File: config.mk
export PLATFORM = asap7
export DESIGN_NAME = uart_cmd_assembler
export DESIGN_NICKNAME = d
export VERILOG_FILES = /design/src/rtl/uart_cmd_assembler.sv
export SDC_FILE = /design/constraint.sdc
export NUM_CORES = 1
export LEC_CHECK = 0
export BUFFER_PORTS_ARGS = -buffer_cell BUFx2_ASAP7_75t_R
export CAP_MARGIN = 30
export CORE_MARGIN = 3
export CORE_UTILIZATION = 64
export CORNER = TC
export CTS_BUF_LIST = BUFx8_ASAP7_75t_R
export CTS_CLUSTER_DIAMETER = 30
export CTS_CLUSTER_SIZE = 12
export DETAILED_ROUTE_END_ITERATION = 16
export PLACE_DENSITY = 0.95
export SLEW_MARGIN = 10
export SYNTH_ARGS = -nofsm -noshare
export SYNTH_HDL_FRONTEND = slang
export SYNTH_SLANG_ARGS = --single-unit
File: constraint.sdc
# times in ps, capacitances in fF
create_clock -name clk -period 440 [get_ports clk]
set_input_delay 22 -clock clk [delete_from_list [all_inputs] [get_ports clk]]
set_output_delay 22 -clock clk [all_outputs]
set_load 2 [all_outputs]
File: src/rtl/uart_cmd_assembler.sv
`default_nettype none
// ============================================================================
//  Module   : uart_cmd_assembler
//  Function : Collects NUM_BYTES received UART bytes (MSB first) into one
//             command word, with inter-byte timeout and overwrite flagging.
//  Revision : 1.0 - initial release
// ============================================================================
module uart_cmd_assembler #(
    parameter int NUM_BYTES   = 3,
    parameter int TIMEOUT_CYC = 26000
) (
    input  logic                   clk,
    input  logic                   rst_n,
    input  logic                   rx_rdy,
    input  logic [7:0]             rx_data,
    output logic                   clr_rx_rdy,
    output logic [8*NUM_BYTES-1:0] cmd,
    output logic                   cmd_rdy,
    input  logic                   clr_cmd_rdy,
    output logic                   frame_err,
    output logic                   cmd_ovr
);

    localparam int c_CMD_W = 8 * NUM_BYTES;
    localparam int c_CNT_W = $clog2(NUM_BYTES + 1);
    localparam int c_GAP_W = $clog2(TIMEOUT_CYC + 1);

    localparam logic [c_CNT_W-1:0] c_LAST_IDX   = c_CNT_W'(NUM_BYTES - 1);
    localparam logic [c_CNT_W-1:0] c_CNT_ONE    = c_CNT_W'(1);
    localparam logic [c_GAP_W-1:0] c_GAP_EXPIRE = c_GAP_W'(TIMEOUT_CYC - 1);
    localparam logic [c_GAP_W-1:0] c_GAP_MAX    = c_GAP_W'(TIMEOUT_CYC);
    localparam logic [c_GAP_W-1:0] c_GAP_ONE    = c_GAP_W'(1);

    typedef enum logic [0:0] {
        ST_WAIT = 1'b0,
        ST_ACK  = 1'b1
    } state_t;

    state_t               r_state;
    state_t               w_state_nxt;
    logic [c_CNT_W-1:0]   r_byte_cnt;
    logic [c_GAP_W-1:0]   r_gap_cnt;
    logic [c_CMD_W-1:0]   r_shift;
    logic [c_CMD_W-1:0]   r_cmd;
    logic                 r_cmd_rdy;
    logic                 r_clr_rx_rdy;
    logic                 r_frame_err;
    logic                 r_cmd_ovr;
    logic                 r_rx_taken;

    logic                 w_capture;
    logic                 w_complete;
    logic                 w_gap_run;
    logic                 w_timeout;
    logic [c_CMD_W-1:0]   w_shift_nxt;

    // A byte is only taken once rx_rdy has been seen low since the last
    // capture, so a receiver that drops its flag late is not read twice.
    always_comb begin
        w_state_nxt = r_state;
        w_capture   = 1'b0;
        case (r_state)
            ST_WAIT: begin
                if (rx_rdy && !r_rx_taken) begin
                    w_capture   = 1'b1;
                    w_state_nxt = ST_ACK;
                end
            end
            ST_ACK:  w_state_nxt = ST_WAIT;
            default: w_state_nxt = ST_WAIT;
        endcase
        w_complete  = w_capture && (r_byte_cnt == c_LAST_IDX);
        w_gap_run   = (r_state == ST_WAIT) && (r_byte_cnt != '0) && !rx_rdy;
        w_timeout   = w_gap_run && (r_gap_cnt == c_GAP_EXPIRE);
        w_shift_nxt = {r_shift[c_CMD_W-9:0], rx_data};
    end

    always_ff @(posedge clk or negedge rst_n) begin
        if (!rst_n) begin
            r_state <= ST_WAIT;
        end else begin
            r_state <= w_state_nxt;
        end
    end

    always_ff @(posedge clk or negedge rst_n) begin
        if (!rst_n) begin
            r_byte_cnt   <= '0;
            r_gap_cnt    <= '0;
            r_shift      <= '0;
            r_cmd        <= '0;
            r_cmd_rdy    <= 1'b0;
            r_clr_rx_rdy <= 1'b0;
            r_frame_err  <= 1'b0;
            r_cmd_ovr    <= 1'b0;
            r_rx_taken   <= 1'b0;
        end else begin
            r_clr_rx_rdy <= w_capture;
            r_frame_err  <= w_timeout;
            r_cmd_ovr    <= w_complete && r_cmd_rdy && !clr_cmd_rdy;

            if (w_capture) begin
                r_rx_taken <= 1'b1;
            end else if (!rx_rdy) begin
                r_rx_taken <= 1'b0;
            end

            // Capture takes priority over expiry: a byte on the expiry cycle continues the frame.
            if (w_capture) begin
                r_shift    <= w_shift_nxt;
                r_gap_cnt  <= '0;
                r_byte_cnt <= w_complete ? '0 : (r_byte_cnt + c_CNT_ONE);
            end else if (w_timeout) begin
                r_byte_cnt <= '0;
                r_gap_cnt  <= '0;
            end else if (r_byte_cnt == '0) begin
                r_gap_cnt  <= '0;
            end else if (w_gap_run && (r_gap_cnt != c_GAP_MAX)) begin
                r_gap_cnt  <= r_gap_cnt + c_GAP_ONE;
            end

            if (w_complete) begin
                r_cmd     <= w_shift_nxt;
                r_cmd_rdy <= 1'b1;
            end else if (clr_cmd_rdy) begin
                r_cmd_rdy <= 1'b0;
            end
        end
    end

    assign clr_rx_rdy = r_clr_rx_rdy;
    assign cmd        = r_cmd;
    assign cmd_rdy    = r_cmd_rdy;
    assign frame_err  = r_frame_err;
    assign cmd_ovr    = r_cmd_ovr;

endmodule
`default_nettype wire
# Word level (Yosys, flattened, before mapping)
# Index checks and enable logic that the tools add are counted.
# word_totals
regBits	63
latchBits	0
ramBits	0
romBits	0
inputBits	12
wordCells	47
memories	0
# op_classes
addsub	2
multipliers	0
div	0
n_lt_le_gt_ge	0
eq_ne	4
n_shift	0
muxes	14
bitwise_logic	1
n_reduce_logical	16
# op_table
operator	count
$mux W15	4
$add A15 B1 Y15 const B	1
$eq A15 B15 Y1 const B	1
$ne A15 B15 Y1 const B	1
$logic_and A1 B1 Y1	8
$mux W1	6
$mux W2	3
$reduce_bool A2 Y1	3
$reduce_bool A4 Y1	1
$logic_not A1 Y1	3
$add A2 B1 Y2 const B	1
$eq A2 B2 Y1 const B	1
$logic_not A2 Y1	1
$ne A2 B1 Y1 const B	1
$pmux W1 S2	1
$not A1 Y1	1

# Depth between registers and ports, before layout
# Gate-level depths: netlist (run 1).
# depth
depth_word	8
depth_mapped	7

# Worst setup path before layout (run 1)
# OpenSTA, ideal clock, no wires.
# synth_path
kind	register to register
start	register r_gap_cnt[2]
end	register r_gap_cnt[13]
arrival_ps	275.7
t_required_ps	421.5
slack_ps	145.9
stages_incl_launch_ff	6
period_less_slack_ps	294.1
path_cell_list	DFFASRHQNx1 -> OR4x1 -> OR4x1 -> OR5x1 -> XOR2x2 -> AND2x4
# synth_via
elab_chain_len	5
word_cells_on_any_way	10
cone_classes	1 x add/sub; 2 x eq/ne; 4 x mux; 3 x reduce/logical
# synth_rtl
element	line	rtl
from (decl)	42	logic [c_GAP_W-1:0] r_gap_cnt;
from (signal assigned)	119	r_gap_cnt <= r_gap_cnt + c_GAP_ONE;
$add A15 B1 Y15	119	
$mux W15	118	end else if (w_gap_run && (r_gap_cnt != c_GAP_MAX)) begin
$mux W15	116	end else if (r_byte_cnt == '0) begin
$mux W15	113	end else if (w_timeout) begin
$mux W15	109	if (w_capture) begin
# Several ways; a longest one is shown, not always the timed one. The select of a mux whose other input is x is not followed.
# A chain may end at the register's enable or synchronous reset.

==> impl_metrics.env, run 1 <==
export IMPL_multi_input_area_sq_um=15.0
export IMPL_endpoint_kind="flop"
export IMPL_hpwl_um=575
export IMPL_finalNonFillerCells=435
export IMPL_path_cells="INVx2, OR3x1, BUFx3, INVx2, BUFx3, NOR3x2, OA211x2"
export IMPL_grt_start_max_net_pins=45
export IMPL_clk_latency_ps=52
export IMPL_grt_overflow=0
export IMPL_ctsResizeCount=0
export IMPL_cp_num_buf_inv=4
export IMPL_cts_root_buf="BUFx8"
export IMPL_cts_num_sinks=62
export IMPL_nNetsFinal=386
export IMPL_cap_violations=0
export IMPL_coreArea_sq_um=60.0
export IMPL_p_per_area_nw_per_um2=10900
export IMPL_relSlewSlack_pct=42.4
export IMPL_die_area_sq_um=196
export IMPL_peakVddDrop_v=0.00344
export IMPL_critical_path_class="reg -> reg"
export IMPL_power_mw=0.550
export IMPL_antenna_cells=0
export IMPL_viasPerCell=6.21
export IMPL_fmax_mhz=3030
export IMPL_wl_m2_um=258
export IMPL_final_area_sq_um=50.6
export IMPL_setup_slack_ps=110
export IMPL_grt_pass1_vias=2524
export IMPL_wl_per_cell_um=1.79
export IMPL_fin_crit_sh_pct=74.9
export IMPL_vias=2702
export IMPL_ys_types=27
export IMPL_place_area_sq_um=47.6
export IMPL_ys_ff_latch=62
export IMPL_skew_ps=2.65
export IMPL_cts_tree="built"
export IMPL_cts_path_max_buffers=2
export IMPL_ys_seq_area_share_pct=57.3
export IMPL_hold_viol_final=0
export IMPL_cp_required_ps=487
export IMPL_worstHoldPathType="in -> async"
export IMPL_clkTransAtPathRegs_ps=14
export IMPL_die_w_um=14.0
export IMPL_rows=28
export IMPL_dr_wl_m4_um=104
export IMPL_regArea_sq_um=23.5
export IMPL_avgSynthCellArea_sq_um=0.158
export IMPL_drive_gt1_share_pct=33.8
export IMPL_hold_ws_ps=2.93
export IMPL_dieHeight_um=14.0
export IMPL_critical_path_top_delay_family="buffers and inverters"
export IMPL_rsz0062_at_grt="false"
export IMPL_boundaryPins=40
export IMPL_dp_slack_ps=117
export IMPL_yosys_warnings=1
export IMPL_area_growth_pct=23.4
export IMPL_synth_cells=259
export IMPL_m3_length_um=376
export IMPL_maxSlewViolCount=0
export IMPL_port_buffers=39
export IMPL_finalSetupTns_ps=0
export IMPL_setup_violations=0
export IMPL_grt_pass1_wl_um=1230
export IMPL_grt_usage_pct=4.95
export IMPL_drt_initial_drc_count=78
export IMPL_dr_pass1_iters=4
export IMPL_drt_wl_total_um=780
export IMPL_status="finished clean"
export IMPL_h_tree_depth=3
export IMPL_cp_slowest_stage_delay_ps=71
export IMPL_cts_buffers=9
export IMPL_worstPathArrival_ps=377
export IMPL_postRouteAntennaNets=0
export IMPL_p_leak_nw=33.4
export IMPL_drc=0
export IMPL_worst_path_max_fanout=25
export IMPL_worstSetupStartpointType="flop"
export IMPL_cp_slowest_cell="DFFASRHQNx1"
export IMPL_fillerInstances=223
export IMPL_start_util_pct=68.4
export IMPL_layout_min_cycle_time_ps=330
export IMPL_place_congestion=0.546
export IMPL_syn_area_sq_um=41.0
export IMPL_utilization_pct=84.4
export IMPL_dp_cells=408
export IMPL_tightest_slew_ps=184
==> routing by layer <==
layer / global-route usage (%) / vias up / share of wire (%)
M1: - / 1000 / -
M2: 10.1 / 1446 / 33
M3: 9.44 / 216 / 48
M4: 2.44 / 40 / 13
M5: 2.39 / 0 / 5.3
M6: 0 / 0 / 0
M7: 0 / - / 0
==> cell families after synthesis <==
family | after synthesis | share of synthesized area, %
simple gates | 96 | 23.0
flops | 62 | 57.3
compound gates | 49 | 12.3
buf+inv | 48 | 6.15
xor+xnor | 3 | 1.17
other cells | 1 | 0.107
==> synthesized netlist by cell type, drive strengths merged <==
master / count / area [sq um]
DFFASRHQN: 62 / 23.5
INV: 38 / 1.69
NAND2: 29 / 2.54
AND2: 20 / 1.92
OA21: 18 / 1.84
AO21: 15 / 1.31
AND3: 12 / 1.28
OR3: 12 / 1.05
BUF: 10 / 0.831
AOI21: 8 / 0.933
NOR2: 7 / 0.612
OAI21: 5 / 0.583
OR4: 5 / 0.510
OR2: 4 / 0.350
OR5: 4 / 0.467
XOR2: 3 / 0.481
NOR3: 2 / 0.583
OA211: 2 / 0.233
AND5: 1 / 0.117
AOI22: 1 / 0.146
TIEHI: 1 / 0.0437
==> cells in the final DEF, fill, tap and decap left out, drive strengths merged <==
cell | netlist | final
BUF | 10 | 64
DFFASRHQN | 62 | 62
TIEHI | 1 | 62
INV | 38 | 43
NAND2 | 29 | 29
AND2 | 20 | 20
OA21 | 18 | 18
AO21 | 15 | 15
OR3 | 12 | 12
AND3 | 12 | 12
AOI21 | 8 | 8
NOR2 | 7 | 7
OR4 | 5 | 5
OAI21 | 5 | 5
OR5 | 4 | 4
OR2 | 4 | 4
XOR2 | 3 | 3
NOR3 | 2 | 2
OA211 | 2 | 2
AND5 | 1 | 1
AOI22 | 1 | 1
==> timing repair <==
item | 4_1_cts | 5_1_grt
endpoints found under the hold margin | 11 | 0
setup buffers | 0 | 0
hold buffers | 11 | 0
==> path summary, 6_finish.rpt <==
| path | startpoint | endpoint | slack [ps] | depth (start not counted) |
|---|---|---|---|---|
| max reg2reg | clr_rx_rdy$_DFF_PN0_ | r_gap_cnt[0]$_DFFE_PN0P_ | 110 | 7 |
| min reg2reg | r_shift[10]$_DFFE_PN0P_ | r_shift[10]$_DFFE_PN0P_ | 60 | 1 |
| min in group clk | clr_cmd_rdy | cmd_ovr$_DFF_PN0_ | 8 | 4 |
| min | rst_n | cmd[22]$_DFFE_PN0P_ | 3 | 1 |
| max in group asynchronous | rst_n | cmd[7]$_DFFE_PN0P_ | 327 | 2 |
| max | clr_rx_rdy$_DFF_PN0_ | r_gap_cnt[0]$_DFFE_PN0P_ | 110 | 7 |
==> power breakdown <==
part / switching, mW / leakage, nW / internal [mW]
Combinational: 0.0899 / 20.2 / 0.0796
Sequential: 0.0264 / 10.4 / 0.206
Clock: 0.0606 / 2.88 / 0.0871
Total: 0.177 / 33.4 / 0.373
==> sequential cells by signal (all words and copies together), names as in the netlist <==
signal      count
frame_err       1
r_byte_cnt      2
r_gap_cnt      15
r_shift        16
r_rx_taken      1
clr_rx_rdy      1
cmd_ovr         1
cmd            24
cmd_rdy         1
==> layout make-up <==
cell class / instances / share of cell area (%)
Inverter: 38 / 3.34
Sequential cell: 62 / 46.4
Timing Repair Buffer: 53 / 7.72
Clock buffer: 11 / 3.80
Multi-Input combinational cell: 148 / 29.6
Tie cell: 62 / 5.36
Tap cell: 56 / 3.23
Clock inverter: 5 / 0.576
==> worst register-to-register path: cells and delay by family, from the launching register on <==
family	cells	stage delay, ps
DFF	1	71
and+or+nand+nor	2	85
AOI/OAI and AO/OA	1	57
buffers and inverters	4	114
No activity file was read; power rests on OpenSTA's default activity.
==> run 2, diff against run 1 <==
--- a/config.mk
+++ b/config.mk
@@ -8,13 +8,13 @@
 export BUFFER_PORTS_ARGS = -buffer_cell BUFx2_ASAP7_75t_R
 export CAP_MARGIN = 30
 export CORE_MARGIN = 3
-export CORE_UTILIZATION = 64
+export CORE_UTILIZATION = 60
 export CORNER = TC
 export CTS_BUF_LIST = BUFx8_ASAP7_75t_R
 export CTS_CLUSTER_DIAMETER = 30
 export CTS_CLUSTER_SIZE = 12
 export DETAILED_ROUTE_END_ITERATION = 16
-export PLACE_DENSITY = 0.95
+export PLACE_DENSITY = 0.94
 export SLEW_MARGIN = 10
 export SYNTH_ARGS = -nofsm -noshare
 export SYNTH_HDL_FRONTEND = slang
==> constraint.sdc (replaced) <==
# times in ps, capacitances in fF
create_clock -name clk -period 350 [get_ports clk]
set_input_delay 17.5 -clock clk [delete_from_list [all_inputs] [get_ports clk]]
set_output_delay 17.5 -clock clk [all_outputs]
set_load 2 [all_outputs]
==> impl_metrics.env, run 2 (synthesis results as in run 1) <==
export IMPL_p_per_area_nw_per_um2=13700
export IMPL_dr_pass1_iters=2
export IMPL_r2r_start="r_gap_cnt[2]$_DFFE_PN0P_"
export IMPL_power_mw=0.705
export IMPL_postCtsHoldBufs=11
export IMPL_grt_overflow=0
export IMPL_rsz0062_at_grt="false"
export IMPL_cts_root_buf="BUFx8"
export IMPL_clkTransAtPathRegs_ps=16
export IMPL_boundaryPins=40
export IMPL_viasPerCell=6.21
export IMPL_peakVddDrop_v=0.00335
export IMPL_cts_path_max_buffers=2
export IMPL_skew_ps=2.83
export IMPL_multi_input_area_sq_um=15.0
export IMPL_wl_per_cell_um=1.87
export IMPL_drc=0
export IMPL_drt_initial_drc_count=81
export IMPL_worst_path_max_fanout=4
export IMPL_hold_path_startpoint="rx_data[5]"
export IMPL_endpoint_kind="flop"
export IMPL_largest_reg_flops=24
export IMPL_cts_num_sinks=62
export IMPL_nNetsFinal=390
export IMPL_hold_ws_ps=4.04
export IMPL_cts_setup_buffers=0
export IMPL_dieHeight_um=14.3
export IMPL_p_leak_nw=34.8
export IMPL_dr_wl_m4_um=101
export IMPL_layout_min_cycle_time_ps=312
export IMPL_m3_length_um=390
export IMPL_die_area_sq_um=204
export IMPL_cp_required_ps=384
export IMPL_cts_tree="built"
export IMPL_crit_start="r_gap_cnt[2]$_DFFE_PN0P_"
export IMPL_ctsResizeCount=0
export IMPL_start_util_pct=63.8
export IMPL_relSlewSlack_pct=71.5
export IMPL_rows=29
export IMPL_regArea_sq_um=23.5
export IMPL_dp_slack_ps=45.4
export IMPL_vias=2734
export IMPL_drt_wl_total_um=822
export IMPL_postRouteAntennaNets=0
export IMPL_finalSetupTns_ps=0
export IMPL_worstHoldPathType="in -> reg"
export IMPL_fmax_mhz=3210
export IMPL_cts_buffers=9
export IMPL_grt_pass1_wl_um=1260
export IMPL_grt_start_max_net_pins=63
export IMPL_wl_m2_um=281
export IMPL_hpwl_um=550
export IMPL_tightest_slew_ps=91.1
export IMPL_grt_usage_pct=4.73
export IMPL_cap_violations=0
export IMPL_clk_latency_ps=53
export IMPL_worstPathArrival_ps=345
export IMPL_setup_slack_ps=38.3
export IMPL_h_tree_depth=3
export IMPL_utilization_pct=80.2
export IMPL_port_buffers=39
export IMPL_critical_path_class="reg -> reg"
export IMPL_drive_gt1_share_pct=34.6
export IMPL_fin_crit_sh_pct=89.1
export IMPL_fillerInstances=268
export IMPL_area_growth_pct=25.7
export IMPL_die_w_um=14.3
export IMPL_antenna_cells=0
export IMPL_hold_viol_final=0
export IMPL_coreArea_sq_um=64.3
export IMPL_worstSetupStartpointType="flop"
export IMPL_layout_common_cells="62 x DFFASRHQNx1, 62 x TIEHIx1, 53 x BUFx2, 36 x INVx1, 29 x NAND2x1"
export IMPL_grt_pass1_vias=2485
export IMPL_place_congestion=0.525
export IMPL_setup_violations=0
export IMPL_status="finished clean"
export IMPL_maxSlewViolCount=0
==> run 2: where the power goes <==
group          internal [mW]  switching (mW)
clock network          0.119          0.0769
logic                  0.102           0.114
registers              0.259          0.0340
==> run 2: stage by stage <==
step	instances	instance area [sq um]
finish	440	51.6
global route	440	51.6
CTS	435	50.7
detailed placement	409	47.6
global placement	409	47.6
floorplan	320	43.7
==> run 2: final cells by class <==
class,count,share of cell area (%)
clock buffers,12,4.07
clock inverters,3,0.424
inverters,38,3.28
multi-input cells,148,29.0
flip-flops and latches,62,45.6
well taps,58,3.28
tie cells,62,5.26
repair buffers,57,9.08
==> run 2: critical path, cell delays in order, from the launching register on <==
cell,delay (ps)
DFFASRHQNx1,74
OR4x1,53
OR4x1,45
OR5x1,61
XOR2x2,42
AND2x4,18
==> run 2: final timing paths <==
check | slack [ps] | depth (start not counted) | to
setup reg to reg | 38 | 5 | r_gap_cnt[13]$_DFFE_PN0P_
setup / recovery | 38 | 5 | r_gap_cnt[13]$_DFFE_PN0P_
max in group asynchronous | 283 | 5 | clr_rx_rdy$_DFF_PN0_
min in group asynchronous | 11 | 4 | cmd[18]$_DFFE_PN0P_
hold reg to reg | 60 | 1 | r_shift[10]$_DFFE_PN0P_
hold / removal | 4 | 3 | r_shift[5]$_DFFE_PN0P_
==> run 2: per-layer routing <==
layer | vias to the layer above | part of all wire, % | global-route usage, %
M3 | 223 | 47 | 8.62
M7 | - | 0 | 0
M4 | 39 | 12 | 2.01
M5 | 0 | 6.0 | 2.65
M2 | 1465 | 34 | 9.99
M6 | 0 | 0 | 0
M1 | 1007 | - | -
==> run 3, diff against run 2 <==
--- a/config.mk
+++ b/config.mk
@@ -14,6 +14,7 @@
 export CTS_CLUSTER_DIAMETER = 30
 export CTS_CLUSTER_SIZE = 12
 export DETAILED_ROUTE_END_ITERATION = 16
+export HOLD_SLACK_MARGIN = 6.0
 export PLACE_DENSITY = 0.94
 export SLEW_MARGIN = 10
 export SYNTH_ARGS = -nofsm -noshare
==> impl_metrics.env, run 3 (synthesis results as in run 1) <==
export IMPL_reg2reg_to="r_gap_cnt[10]$_DFFE_PN0P_"
export IMPL_place_area_sq_um=47.6
export IMPL_antenna_cells=0
export IMPL_swShare_pct=31.5
export IMPL_combPwrFrac_pct=30.7
export IMPL_coreArea_sq_um=64.3
export IMPL_switching_power_mw=0.221
export IMPL_cts_setup_buffers=0
export IMPL_finalNonFillerCells=447
export IMPL_cp_slowest_cell="DFFASRHQNx1"
export IMPL_cp_required_ps=385
export IMPL_critical_path_top_delay_family="simple AND/OR/NAND/NOR gates"
export IMPL_setup_violations=0
export IMPL_finalSetupTns_ps=0
export IMPL_port_buffers=39
export IMPL_m3_length_um=375
export IMPL_p_per_area_nw_per_um2=13500
export IMPL_worstSetupStartpointType="flop"
export IMPL_relSlewSlack_pct=69.0
export IMPL_wl_m2_um=265
export IMPL_cp_num_buf_inv=0
export IMPL_viasPerCell=6.07
export IMPL_setup_slack_ps=38.2
export IMPL_reg2reg_depth=5
export IMPL_highest_layer="M5"
export IMPL_grt_overflow=0
export IMPL_dr_wl_m4_um=111
export IMPL_grt_start_max_net_pins=63
export IMPL_nNetsFinal=397
export IMPL_grt_usage_pct=4.79
export IMPL_worstPathArrival_ps=347
export IMPL_seqPwrFrac_pct=41.6
export IMPL_largest_reg_flops=24
export IMPL_layout_min_cycle_time_ps=312
export IMPL_place_congestion=0.525
export IMPL_p_clk_share_pct=27.7
export IMPL_fmax_mhz=3210
export IMPL_path_cells="OR4x1, OR5x1, OR3x1, XOR2x2, AND2x4"
export IMPL_status="finished clean"
export IMPL_cts_num_sinks=62
export IMPL_holdPathEnd="r_rx_taken$_DFFE_PN0P_"
export IMPL_fillerInstances=263
export IMPL_drc=0
export IMPL_power_mw=0.702
export IMPL_peakVddDrop_v=0.00355
export IMPL_fin_crit_sh_pct=89.1
export IMPL_holdPathStages=3
export IMPL_dieHeight_um=14.3
export IMPL_dp_slack_ps=45.4
export IMPL_drive_gt1_share_pct=35.7
export IMPL_tightest_slew_ps=99.1
export IMPL_final_area_sq_um=52.1
export IMPL_cts_root_buf="BUFx8"
export IMPL_maxSlewViolCount=0
export IMPL_postRouteAntennaNets=0
export IMPL_dp_cells=409
export IMPL_start_util_pct=63.8
export IMPL_rrSetupSlack_ps=38
export IMPL_p_leak_nw=35.3
export IMPL_drt_initial_drc_count=58
export IMPL_utilization_pct=81.0
export IMPL_internal_power_mw=0.481
export IMPL_drt_wl_total_um=797
export IMPL_r2r_start="r_gap_cnt[2]$_DFFE_PN0P_"
export IMPL_hpwl_um=550
export IMPL_boundaryPins=40
export IMPL_grt_pass1_vias=2512
export IMPL_layout_common_cells="62 x DFFASRHQNx1, 62 x TIEHIx1, 60 x BUFx2, 36 x INVx1, 29 x NAND2x1"
export IMPL_critical_path_class="reg -> reg"
export IMPL_cts_tree="built"
export IMPL_area_growth_pct=26.9
export IMPL_die_w_um=14.3
export IMPL_worstHoldPathType="in -> reg"
export IMPL_grt_pass1_wl_um=1280
export IMPL_ctsResizeCount=0
export IMPL_skew_ps=3.03
export IMPL_cts_path_max_buffers=2
export IMPL_clk_latency_ps=53
export IMPL_rows=29
export IMPL_hold_ws_ps=8.35
export IMPL_vias=2712
export IMPL_postCtsHoldBufs=17
export IMPL_rsz0062_at_grt="false"
export IMPL_endpoint_kind="flop"
export IMPL_worst_path_max_fanout=6
export IMPL_die_area_sq_um=204
export IMPL_h_tree_depth=3
export IMPL_hold_viol_final=0
export IMPL_wl_per_cell_um=1.78
export IMPL_hold_path_startpoint="rx_rdy"
export IMPL_cts_buffers=9
export IMPL_clkTransAtPathRegs_ps=14
export IMPL_dr_pass1_iters=3
export IMPL_cap_violations=0
export IMPL_cp_slowest_stage_delay_ps=74
==> run 3: cell count changes in the layout (fill, tap and decap cells not counted), sizes merged <==
cell	delta
BUF	+7
==> run 3: worst max path at each step <==
stage | start | endpoint | cells after the start
after floorplan | r_gap_cnt[2]$_DFFE_PN0P_ | r_gap_cnt[13]$_DFFE_PN0P_ | 5
after global placement | r_gap_cnt[2]$_DFFE_PN0P_ | r_gap_cnt[13]$_DFFE_PN0P_ | 5
after detailed placement | r_gap_cnt[2]$_DFFE_PN0P_ | r_gap_cnt[9]$_DFFE_PN0P_ | 5
after CTS | r_gap_cnt[2]$_DFFE_PN0P_ | r_gap_cnt[13]$_DFFE_PN0P_ | 5
after global routing | r_gap_cnt[2]$_DFFE_PN0P_ | r_gap_cnt[13]$_DFFE_PN0P_ | 5
final | r_gap_cnt[2]$_DFFE_PN0P_ | r_gap_cnt[10]$_DFFE_PN0P_ | 5
==> run 3: area by class of cell <==
type                    instances  area [sq um]  share of cell area (%)
clock buffers                  12          2.10                    4.03
clock inverters                 3         0.219                   0.420
inverters                      38          1.69                    3.25
multi-input cells             148          15.0                    28.7
flip-flops and latches         62          23.5                    45.1
well taps                      58          1.69                    3.25
tie cells                      62          2.71                    5.21
repair buffers                 64          5.19                    9.97
==> run 3: worst reg2reg max path, stage by stage, from the launching register on <==
cell and delay [ps]:
DFFASRHQNx1 74, OR4x1 53, OR5x1 70, OR3x1 43
XOR2x2 37, AND2x4 18
==> run 3: power groups by stage <==
stage                     Sequential [mW]  Clock, mW  Combinational (mW)
after global routing                0.296      0.204               0.232
after detailed placement            0.296          0               0.212
after floorplan                     0.291          0               0.148
after global placement              0.294          0               0.210
final                               0.292      0.194               0.216
after CTS                           0.292      0.196               0.217
==> run 3: routing by layer <==
| metal | vias to the layer above | GRT usage, % |
|---|---|---|
| M1 | 1021 | - |
| M2 | 1447 | 10.0 |
| M3 | 212 | 8.78 |
| M4 | 32 | 2.10 |
| M5 | 0 | 2.65 |
| M6 | 0 | 0 |
| M7 | - | 0 |
